`config.mk`:
```
export PLATFORM = asap7
export DESIGN_NAME = alu_bist_driver
export DESIGN_NICKNAME = d
export VERILOG_FILES = /design/src/rtl/alu_bist_driver_pkg.sv /design/src/rtl/alu_bist_driver_misr.sv /design/src/rtl/alu_bist_driver.sv
export SDC_FILE = /design/constraint.sdc
export NUM_CORES = 1
export LEC_CHECK = 0
export ABC_AREA = 1
export BUFFER_PORTS_ARGS = -buffer_cell BUFx2_ASAP7_75t_R
export CORE_MARGIN = 2
export CORE_UTILIZATION = 46
export CORNER = TC
export DETAILED_ROUTE_END_ITERATION = 10
export PLACE_DENSITY = 0.7
export SYNTH_ARGS = -nofsm -noshare
export SYNTH_HDL_FRONTEND = slang
export SYNTH_SLANG_ARGS = --single-unit
```
`constraint.sdc`:
```
# times in ps, capacitances in fF
create_clock -name clk -period 720 [get_ports clk]
set_clock_uncertainty 10 [all_clocks]
set_input_delay 144 -clock clk [delete_from_list [all_inputs] [get_ports clk]]
set_output_delay 144 -clock clk [all_outputs]
set_load 1 [all_outputs]
```
`src/rtl/alu_bist_driver_pkg.sv`:
```
// Shared constants, state encoding and helpers for the ALU self-test driver.
// The ALU_* codes mirror the core's defines.v register-register opcodes.
package alu_bist_driver_pkg;

    localparam logic [3:0] ALU_ADD  = 4'd0;
    localparam logic [3:0] ALU_SUB  = 4'd1;
    localparam logic [3:0] ALU_SLL  = 4'd2;
    localparam logic [3:0] ALU_SLT  = 4'd3;
    localparam logic [3:0] ALU_SLTU = 4'd4;
    localparam logic [3:0] ALU_XOR  = 4'd5;
    localparam logic [3:0] ALU_SRL  = 4'd6;
    localparam logic [3:0] ALU_SRA  = 4'd7;
    localparam logic [3:0] ALU_OR   = 4'd8;
    localparam logic [3:0] ALU_AND  = 4'd9;

    localparam int NUM_OPS = 10;

    localparam logic [31:0] BIST_LFSR_POLY = 32'h8020_0003;
    localparam logic [31:0] BIST_MISR_POLY = 32'h0040_0007;
    localparam logic [31:0] BIST_DIR_A     = 32'h401e_1042;
    localparam logic [31:0] BIST_DIR_B     = 32'h7fff_ffff;
    localparam logic [31:0] BIST_DIR_EXP   = 32'hc01e_1043;

    typedef enum logic [2:0] {
        BIST_S_IDLE    = 3'd0,
        BIST_S_LOAD    = 3'd1,
        BIST_S_APPLY   = 3'd2,
        BIST_S_CAPTURE = 3'd3,
        BIST_S_FINISH  = 3'd4
    } bist_state_e;

    function automatic logic [3:0] op_at(input logic [3:0] idx);
        case (idx)
            4'd0:    return ALU_ADD;
            4'd1:    return ALU_SUB;
            4'd2:    return ALU_SLL;
            4'd3:    return ALU_SLT;
            4'd4:    return ALU_SLTU;
            4'd5:    return ALU_XOR;
            4'd6:    return ALU_SRL;
            4'd7:    return ALU_SRA;
            4'd8:    return ALU_OR;
            default: return ALU_AND;
        endcase
    endfunction

    function automatic logic [31:0] lfsr_step(input logic [31:0] v);
        return (v >> 1) ^ (v[0] ? BIST_LFSR_POLY : 32'h0);
    endfunction

endpackage

```
`src/rtl/alu_bist_driver_misr.sv`:
```
// 32-bit MISR that folds each captured ALU result and zero flag into a signature.
module bist_misr32
    import alu_bist_driver_pkg::*;
(
    input  logic        clk,
    input  logic        rst_n,
    input  logic        clear,
    input  logic        enable,
    input  logic [31:0] data_in,
    input  logic        zero_in,
    output logic [31:0] sig
);

    logic [31:0] sig_q;
    logic [31:0] sig_d;

    always_comb begin
        sig_d = sig_q;
        if (clear) begin
            sig_d = '0;
        end else if (enable) begin
            sig_d = ((sig_q << 1) ^ (sig_q[31] ? BIST_MISR_POLY : 32'h0))
                    ^ data_in ^ {31'b0, zero_in};
        end
    end

    always_ff @(posedge clk) begin
        if (!rst_n) sig_q <= '0;
        else        sig_q <= sig_d;
    end

    assign sig = sig_q;

endmodule

```
`src/rtl/alu_bist_driver.sv`:
```
// Power-on self-test driver: sweeps LFSR operand pairs through every ALU op,
// compresses the results in a MISR and compares against a golden signature.
module alu_bist_driver
    import alu_bist_driver_pkg::*;
#(
    parameter int          NUM_VECTORS = 4,
    parameter logic [31:0] SEED        = 32'hACE1_2468,
    parameter logic [31:0] GOLDEN_SIG  = 32'h0000_0000
) (
    input  logic        clk,
    input  logic        rst_n,
    input  logic        start,
    output logic [31:0] operand_a,
    output logic [31:0] operand_b,
    output logic [3:0]  alu_op,
    input  logic [31:0] alu_result,
    input  logic        zero_flag,
    output logic        busy,
    output logic        done,
    output logic        pass,
    output logic        sub_err,
    output logic [31:0] signature,
    output logic [15:0] vec_idx
);

    if (NUM_VECTORS < 1 || NUM_VECTORS > 65535) begin : g_bad_num_vectors
        $error("alu_bist_driver: NUM_VECTORS must be in 1..65535");
    end

    localparam logic [31:0] SEED_EFF = (SEED == 32'h0) ? 32'h0000_0001 : SEED;
    localparam logic [15:0] LAST_VEC = 16'(NUM_VECTORS - 1);
    localparam logic [3:0]  LAST_OP  = 4'(NUM_OPS - 1);

    bist_state_e state_q, state_d;
    logic [31:0] lfsr_q, lfsr_d;
    logic [31:0] operand_a_q, operand_a_d;
    logic [31:0] operand_b_q, operand_b_d;
    logic [3:0]  alu_op_q, alu_op_d;
    logic [3:0]  op_idx_q, op_idx_d;
    logic [15:0] vec_idx_q, vec_idx_d;
    logic        busy_q, busy_d;
    logic        done_q, done_d;
    logic        pass_q, pass_d;
    logic        sub_err_q, sub_err_d;
    logic        misr_clear;
    logic        misr_en;
    logic [31:0] sig;

    always_comb begin
        state_d     = state_q;
        lfsr_d      = lfsr_q;
        operand_a_d = operand_a_q;
        operand_b_d = operand_b_q;
        alu_op_d    = alu_op_q;
        op_idx_d    = op_idx_q;
        vec_idx_d   = vec_idx_q;
        busy_d      = busy_q;
        done_d      = done_q;
        pass_d      = pass_q;
        sub_err_d   = sub_err_q;
        misr_clear  = 1'b0;
        misr_en     = 1'b0;

        case (state_q)
            BIST_S_IDLE: begin
                if (start) begin
                    state_d    = BIST_S_LOAD;
                    lfsr_d     = SEED_EFF;
                    vec_idx_d  = '0;
                    busy_d     = 1'b1;
                    done_d     = 1'b0;
                    pass_d     = 1'b0;
                    sub_err_d  = 1'b0;
                    misr_clear = 1'b1;
                end
            end
            BIST_S_LOAD: begin
                // Vector 0 is the directed SUB pair; later vectors consume two LFSR steps.
                if (vec_idx_q == 16'd0) begin
                    operand_a_d = BIST_DIR_A;
                    operand_b_d = BIST_DIR_B;
                end else begin
                    operand_a_d = lfsr_q;
                    operand_b_d = lfsr_step(lfsr_q);
                    lfsr_d      = lfsr_step(lfsr_step(lfsr_q));
                end
                alu_op_d = op_at(4'd0);
                op_idx_d = 4'd0;
                state_d  = BIST_S_CAPTURE;
            end
            BIST_S_APPLY: begin
                op_idx_d = op_idx_q + 4'd1;
                alu_op_d = op_at(op_idx_q + 4'd1);
                state_d  = BIST_S_CAPTURE;
            end
            BIST_S_CAPTURE: begin
                misr_en = 1'b1;
                if (vec_idx_q == 16'd0 && alu_op_q == ALU_SUB && alu_result != BIST_DIR_EXP) begin
                    sub_err_d = 1'b1;
                end
                if (op_idx_q < LAST_OP) begin
                    state_d = BIST_S_APPLY;
                end else if (vec_idx_q < LAST_VEC) begin
                    vec_idx_d = vec_idx_q + 16'd1;
                    state_d   = BIST_S_LOAD;
                end else begin
                    state_d = BIST_S_FINISH;
                end
            end
            BIST_S_FINISH: begin
                busy_d  = 1'b0;
                done_d  = 1'b1;
                pass_d  = (sig == GOLDEN_SIG) && !sub_err_q;
                state_d = BIST_S_IDLE;
            end
            default: state_d = BIST_S_IDLE;
        endcase
    end

    always_ff @(posedge clk) begin
        if (!rst_n) begin
            state_q     <= BIST_S_IDLE;
            lfsr_q      <= '0;
            operand_a_q <= '0;
            operand_b_q <= '0;
            alu_op_q    <= '0;
            op_idx_q    <= '0;
            vec_idx_q   <= '0;
            busy_q      <= 1'b0;
            done_q      <= 1'b0;
            pass_q      <= 1'b0;
            sub_err_q   <= 1'b0;
        end else begin
            state_q     <= state_d;
            lfsr_q      <= lfsr_d;
            operand_a_q <= operand_a_d;
            operand_b_q <= operand_b_d;
            alu_op_q    <= alu_op_d;
            op_idx_q    <= op_idx_d;
            vec_idx_q   <= vec_idx_d;
            busy_q      <= busy_d;
            done_q      <= done_d;
            pass_q      <= pass_d;
            sub_err_q   <= sub_err_d;
        end
    end

    bist_misr32 u_misr (
        .clk     (clk),
        .rst_n   (rst_n),
        .clear   (misr_clear),
        .enable  (misr_en),
        .data_in (alu_result),
        .zero_in (zero_flag),
        .sig     (sig)
    );

    assign operand_a = operand_a_q;
    assign operand_b = operand_b_q;
    assign alu_op    = alu_op_q;
    assign busy      = busy_q;
    assign done      = done_q;
    assign pass      = pass_q;
    assign sub_err   = sub_err_q;
    assign signature = sig;
    assign vec_idx   = vec_idx_q;

endmodule
```
==> flow_metrics.env, run 1 <==
export IMPL_post_route_period_util_pct=67.8
export IMPL_core_area_sq_um=225
export IMPL_required_ps=774
export IMPL_highest_layer="M5"
export IMPL_cts_max_level=4
export IMPL_insertedDiodeCount=0
export IMPL_arrival_ps=542
export IMPL_ff_latch_area_sq_um=43.7
export IMPL_hpwlAfterDp_microns=1670
export IMPL_total_power_uw=647
export IMPL_grt_ovfl_total=0
export IMPL_r2r_cells=8
export IMPL_pwr_share_comb_pct=16.6
export IMPL_p_int_uw=481
export IMPL_clockBufferDepth=2
export IMPL_wl_m2_microns=935
export IMPL_antenna_left=0
export IMPL_ys_seq_area_share_pct=40.8
export IMPL_reg2reg_to="lfsr_q[21]$_SDFFE_PN0P_"
export IMPL_worstPathBufferInverterCount=2
export IMPL_crit_type="register to register"
export IMPL_dieHeight_microns=19.3
export IMPL_synth_seq_cells=150
export IMPL_die_x_microns=19.3
export IMPL_cts_root_buf="BUFx4"
export IMPL_dr_total_vias=7135
export IMPL_rr_startpoint="state_q[2]$_SDFFE_PN0P_"
export IMPL_io_buffers=155
export IMPL_start_kind="register"
export IMPL_min_period_ps=488
export IMPL_leakagePower_uw=0.116
export IMPL_num_io_pins=156
export IMPL_maxSlewViolCount=0
export IMPL_crit_fanout=47
export IMPL_hold_viol=0
export IMPL_cp_depth=8
export IMPL_clk_pin_slew_ps=15
export IMPL_cts_buffers_inserted=17
export IMPL_grt_total_usage_pct=7.43
export IMPL_vias_per_cell=6.47
export IMPL_hp_class="register to register"
export IMPL_power_switching_uw=166
export IMPL_layout_drive_gt1_share_pct=37.6
export IMPL_critPathMaxStageDelay_ps=144
export IMPL_dieArea_sq_um=371
export IMPL_clock_latency_ps=85
export IMPL_tns_ps=0
export IMPL_cts_setup_buffers=0
export IMPL_relSlewSlack_pct=18.0
export IMPL_place_congestion=0.562
export IMPL_clock_fmax_mhz=2050
export IMPL_synth_cells=858
export IMPL_mappedNetlistArea_sq_um=107
export IMPL_ys_types=25
export IMPL_drc=0
export IMPL_cts_tree="built"
export IMPL_multi_input_area_sq_um=51.5
export IMPL_first_global_vias=6690
export IMPL_ff2ff_setup_slack_ps=232
export IMPL_grt_max_degree=80
export IMPL_clock_sinks=150
export IMPL_m4_wirelength_microns=255
export IMPL_drv_cap=0
export IMPL_clockPowerShare_pct=40.4
export IMPL_detail_route_wirelength_microns=2290
export IMPL_m3_length_microns=991
export IMPL_ir_worst_vdd_uv=1930
export IMPL_synth_nets=894
export IMPL_drtPass1Iterations=4
export IMPL_drt_iter0_markers=182
export IMPL_fill_cells=1168
export IMPL_pwr_share_seq_pct=43.0
export IMPL_setup_viol=0
export IMPL_crit_start="state_q[2]$_SDFFE_PN0P_"
export IMPL_avgSynthCellArea_sq_um=0.125
export IMPL_yosysWarnings=1
export IMPL_cts_resized=0
export IMPL_worstSetupEndpoint="lfsr_q[21]$_SDFFE_PN0P_"
export IMPL_grt_pass1_wl_microns=3530
export IMPL_cp_cell_sequence="BUFx3 -> NAND2x2 -> NOR2x2 -> INVx2 -> AO21x1 -> AO21x1 -> NAND2x1 -> AOI21x1"
export IMPL_initial_utilization_pct=47.6
export IMPL_rsz0062_at_grt="no"
export IMPL_wl_per_cell_microns=2.07
export IMPL_power_density_mw_per_mm2=5230
export IMPL_fp_row_count=55
export IMPL_switching_share_pct=25.7
export IMPL_critical_path_top_delay_family="buffers and inverters"
export IMPL_nets=1016
export IMPL_area_growth_syn_to_layout_pct=15.3
export IMPL_yosys_area_top_type="DFFHQNx1"
export IMPL_hold_buffers=0
export IMPL_synthTopCellsByArea="DFFHQNx1, INVx1, NAND2x1, AOI21x1, OA211x2"
export IMPL_cpMostUsedCell="AO21x1"
export IMPL_tightest_slew_ps=262
export IMPL_cpMaxStageDelayCell="INVx2"
export IMPL_end_kind="register"
export IMPL_outcome="complete, no violations"
export IMPL_netlist_area_leader_share_pct=40.8
==> flip-flops by register name, indices dropped and copies added (netlist names), 3 cells and up <==
name        cells
op_idx_q        3
u_misr.sig     32
state_q         3
lfsr_q         32
vec_idx        16
alu_op          4
operand_b      24
operand_a      32
==> per-layer routing <==
| metal | GRT usage, % | up-vias |
|---|---|---|
| M4 | 4.16 | 97 |
| M7 | 0 | - |
| M1 | - | 2931 |
| M3 | 13.0 | 360 |
| M2 | 17.1 | 3747 |
| M5 | 2.41 | 0 |
| M6 | 0 | 0 |
==> power by group through the flow <==
stage               Combinational (uW)  Sequential (uW)  Clock, uW
floorplan                         87.0              284          0
global placement                   107              287          0
detailed placement                 108              286          0
CTS                                108              279        264
global route                       113              279        271
finish                             107              278        261
==> cells in the final DEF, fill, tap and decap left out, types with 4 or more instances in the layout <==
master / Yosys / final
XOR2x2: 9 / 9
INVx1: 167 / 165
BUFx2: 44 / 155
BUFx3: 10 / 5
NAND3x1: 22 / 22
AND4x1: 8 / 8
DFFHQNx1: 150 / 150
OA21x2: 50 / 50
AND2x2: 31 / 31
INVx2: 2 / 4
OA211x2: 49 / 49
AOI21x1: 49 / 49
NAND2x1: 79 / 79
BUFx4f: 0 / 5
INVx3: 1 / 4
NAND2x2: 6 / 6
NOR3x1: 4 / 4
BUFx10: 0 / 17
NOR2x1: 55 / 55
XNOR2x2: 30 / 30
OAI21x1: 17 / 17
AO21x1: 36 / 36
AND3x1: 19 / 19
OR3x1: 14 / 14
==> cell usage after synthesis (all sizes together) <==
library cell and instances:
INV 170, DFFHQN 150, NAND2 85, BUF 57, NOR2 56, OA21 50, AOI21 49, OA211 49
AO21 36, AND2 31, XNOR2 30, NAND3 22, AND3 19, OAI21 17, OR3 14, XOR2 9
AND4 8, NOR3 4, OR4 2
==> worst min path at each step <==
stage                              end               startpoint  cells after the start
6_report       lfsr_q[29]$_SDFFE_PN0P_  lfsr_q[29]$_SDFFE_PN0P_                      1
5_1_grt        lfsr_q[29]$_SDFFE_PN0P_  lfsr_q[29]$_SDFFE_PN0P_                      1
4_1_cts        lfsr_q[29]$_SDFFE_PN0P_  lfsr_q[29]$_SDFFE_PN0P_                      1
3_5_place_dp   lfsr_q[29]$_SDFFE_PN0P_  lfsr_q[29]$_SDFFE_PN0P_                      1
3_3_place_gp   lfsr_q[29]$_SDFFE_PN0P_  lfsr_q[29]$_SDFFE_PN0P_                      1
2_1_floorplan  lfsr_q[29]$_SDFFE_PN0P_  lfsr_q[29]$_SDFFE_PN0P_                      1
==> per-stage QoR <==
stage / setup WS, ps / hold slack, ps / cells / util, % / area, sq um
5_1_grt: 202 / 45.6 / 1103 / 54.9 / 124
6_report: 232 / 42.7 / 1103 / 54.9 / 124
3_3_place_gp: 248 / 42.3 / 1071 / 52.2 / 118
4_1_cts: 238 / 42.8 / 1103 / 54.9 / 124
3_5_place_dp: 246 / 42.8 / 1071 / 52.2 / 118
2_1_floorplan: 390 / 40.8 / 858 / - / 107
==> cell families (layout without fill, tap and decap cells) <==
group                     after synthesis  count (layout)  synth area share (%)
xor gates and xnor gates               39              39                  5.83
and+or+nand+nor                       241             241                  22.0
DFF                                   150             150                  40.8
buffers and inverters                 227             362                  11.2
AOI/OAI and AO/OA                     201             201                  20.2
==> final cells by class <==
class                           instances  area share [%]
Multi-Input combinational cell        481            41.6
Clock inverter                          6           0.424
Timing Repair Buffer                  160            9.49
Inverter                              170            6.08
Sequential cell                       150            35.4
Clock buffer                           26            4.42
Tap cell                              110            2.59
Note: power is estimated with default switching activity, not from simulation.
==> run 2: changes to the inputs <==
--- a/config.mk
+++ b/config.mk
@@ -5,13 +5,13 @@
 export SDC_FILE = /design/constraint.sdc
 export NUM_CORES = 1
 export LEC_CHECK = 0
-export ABC_AREA = 1
+export ABC_AREA = 0
 export BUFFER_PORTS_ARGS = -buffer_cell BUFx2_ASAP7_75t_R
 export CORE_MARGIN = 2
 export CORE_UTILIZATION = 46
 export CORNER = TC
 export DETAILED_ROUTE_END_ITERATION = 10
-export PLACE_DENSITY = 0.7
+export PLACE_DENSITY = 0.71
 export SYNTH_ARGS = -nofsm -noshare
 export SYNTH_HDL_FRONTEND = slang
 export SYNTH_SLANG_ARGS = --single-unit
==> constraint.sdc (replaced) <==
# times in ps, capacitances in fF
create_clock -name clk -period 475 [get_ports clk]
set_clock_uncertainty 10 [all_clocks]
set_input_delay 95 -clock clk [delete_from_list [all_inputs] [get_ports clk]]
set_output_delay 95 -clock clk [all_outputs]
set_load 1 [all_outputs]
==> run 2 against run 1 <==
  * Synthesized area down 7.1%
  * Hold slack better by 0.59 ps
  * Count of clock-buffer cells in the layout down 5
  * Final cell count fell by 8.3%
  * Sequential cell count did not move
  * Cell area shrank 6.5%
  * Non-clock buffer count rose by 1
==> flow_metrics.env, run 2 <==
export IMPL_clock_sinks=150
export IMPL_wl_per_cell_microns=2.12
export IMPL_clk_pin_slew_ps=17
export IMPL_first_global_vias=6413
export IMPL_required_ps=535
export IMPL_cts_buffers_inserted=17
export IMPL_fill_cells=1106
export IMPL_yosysWarnings=1
export IMPL_fp_row_count=53
export IMPL_cts_root_buf="BUFx4"
export IMPL_yosys_area_top_type="DFFHQNx1"
export IMPL_place_congestion=0.566
export IMPL_synth_comb_area_leader="simple AND/OR/NAND/NOR gates"
export IMPL_vias_per_cell=6.82
export IMPL_final_cell_mix="BUFx2, DFFHQNx1, INVx1"
export IMPL_nets=929
export IMPL_ys_flop_type="DFFHQNx1"
export IMPL_ys_types=34
export IMPL_ff2ff_setup_slack_ps=111
export IMPL_grt_ovfl_total=0
export IMPL_io_buffers=155
export IMPL_hold_viol=0
export IMPL_hold_buffers=0
export IMPL_grt_total_usage_pct=7.37
export IMPL_reg2reg_to="operand_b[6]$_SDFFE_PN0P_"
export IMPL_dieArea_sq_um=350
export IMPL_synth_nets=809
export IMPL_tns_ps=0
export IMPL_initial_utilization_pct=47.6
export IMPL_ff_latch_area_sq_um=43.7
export IMPL_layout_commonest_cell="BUFx2"
export IMPL_drv_cap=0
export IMPL_hpwlAfterDp_microns=1590
export IMPL_power_density_mw_per_mm2=7870
export IMPL_cts_setup_buffers=0
export IMPL_ir_worst_vdd_uv=2620
export IMPL_leakagePower_uw=0.112
export IMPL_rr_startpoint="vec_idx[5]$_SDFFE_PN0P_"
export IMPL_crit_type="register to register"
export IMPL_cts_resized=0
export IMPL_setup_ws_ps=111
export IMPL_post_route_period_util_pct=76.6
export IMPL_dr_total_vias=6899
export IMPL_maxSlewViolCount=0
export IMPL_drt_iter0_markers=227
export IMPL_drc=0
export IMPL_r2r_cells=6
export IMPL_cts_tree="built"
export IMPL_synth_fa_ha_area_share_pct=0
export IMPL_end_kind="register"
export IMPL_async_flop_share_pct=0
export IMPL_die_x_microns=18.7
export IMPL_clock_fmax_mhz=2750
export IMPL_rsz0062_at_grt="no"
export IMPL_total_power_uw=910
export IMPL_ys_seq_area_share_pct=43.9
export IMPL_arrival_ps=423
export IMPL_grt_max_degree=104
export IMPL_grt_pass1_wl_microns=3310
export IMPL_layout_drive_gt1_share_pct=43.6
export IMPL_num_io_pins=156
export IMPL_drtPass1Iterations=3
export IMPL_clockBufferDepth=2
export IMPL_area_growth_syn_to_layout_pct=16.0
export IMPL_synth_compound_area_share_pct=16.9
export IMPL_dp_slack_ps=82.5
export IMPL_worstSetupEndpoint="operand_b[6]$_SDFFE_PN0P_"
export IMPL_netlist_top_cells_count="DFFHQNx1, INVx1, OA211x2"
export IMPL_insertedDiodeCount=0
export IMPL_synth_seq_cells=150
export IMPL_netlist_area_leader_share_pct=43.9
export IMPL_hp_class="register to register"
export IMPL_synth_xor_area_share_pct=6.92
export IMPL_detail_route_wirelength_microns=2140
export IMPL_outcome="complete, no violations"
export IMPL_synthTopCellsByArea="DFFHQNx1, OA211x2, INVx1, XOR2x2, AND2x2"
export IMPL_crit_start="vec_idx[5]$_SDFFE_PN0P_"
export IMPL_hp_start="operand_b[24]$_SDFFE_PN0P_"
export IMPL_synth_most_common_cell="DFFHQNx1"
export IMPL_clock_latency_ps=86
export IMPL_relSlewSlack_pct=13.1
export IMPL_multi_input_area_sq_um=44.4
export IMPL_antenna_left=0
export IMPL_synth_cells=773
export IMPL_avgSynthCellArea_sq_um=0.129
export IMPL_start_kind="register"
export IMPL_min_period_ps=364
export IMPL_core_area_sq_um=209
export IMPL_tightest_slew_ps=278
export IMPL_dieHeight_microns=18.7
export IMPL_setup_viol=0
export IMPL_mappedNetlistArea_sq_um=99.6
export IMPL_crit_fanout=30
export IMPL_cts_max_level=4
export IMPL_yosys_area_share_simple_pct=20.7
run 2: cell types whose count changed after synthesis, sizes merged, moves of 20 or more:
cell	delta
NAND3	-21
NOR2	-43
INV	-20
NAND2	-47
XOR2	+25
OR3	+23
AOI21	-36
AO21	-21
XNOR2	-21
run 2: area by class of cell:
type,instances,share of cell area [%]
timing repair buffer,161,10.3
clock buffer,21,3.87
clock inverter,11,1.25
tap,106,2.67
sequential,150,37.8
inverter,150,5.71
multi-input combinational,413,38.4
run 2: layer usage:
layer	wire, microns	GRT usage [%]	share of wire [%]	vias up
M3	976	14.1	46	389
M7	0	0	0	-
M5	47	1.43	2.2	2
M2	808	15.1	38	3665
M1	-	-	-	2767
M6	0	0	0	0
M4	308	5.54	14	76
run 2: through the flow:
stage / cell area, sq um / hold slack, ps / utilization (%) / std cells
after global placement: 110 / 43.4 / 52.4 / 980
final: 116 / 43.3 / 55.2 / 1012
after CTS: 116 / 43.5 / 55.2 / 1012
after global routing: 116 / 40.1 / 55.2 / 1012
after floorplan: 99.6 / 41.7 / - / 773
after detailed placement: 110 / 43.6 / 52.4 / 980
run 2: kinds of logic after synthesis:
group	Yosys count
simple gates	222
xor+xnor	43
flops	150
buf+inv	210
compound gates	148
run 2: worst min-delay path by stage:
stage,endpoint,slack [ps],cells after the start
6_report,operand_b[24]$_SDFFE_PN0P_,43,1
5_1_grt,state_q[0]$_SDFFE_PN0P_,40,3
4_1_cts,operand_b[24]$_SDFFE_PN0P_,44,1
3_5_place_dp,operand_b[24]$_SDFFE_PN0P_,44,1
3_3_place_gp,lfsr_q[27]$_SDFFE_PN0P_,43,1
2_1_floorplan,lfsr_q[26]$_SDFFE_PN0P_,42,1
run 2: critical path, cell delays in order (launching register included):
cell and delay [ps]:
DFFHQNx1 62, AND4x1 44, AND5x2 44, BUFx3 38, OA21x2 73, OR3x1 35
OA211x2 27
run 2: power breakdown:
group	switching [uW]	internal, uW	total [uW]
Combinational	61.2	57.9	119
Clock	167	212	380
Sequential	11.3	400	411
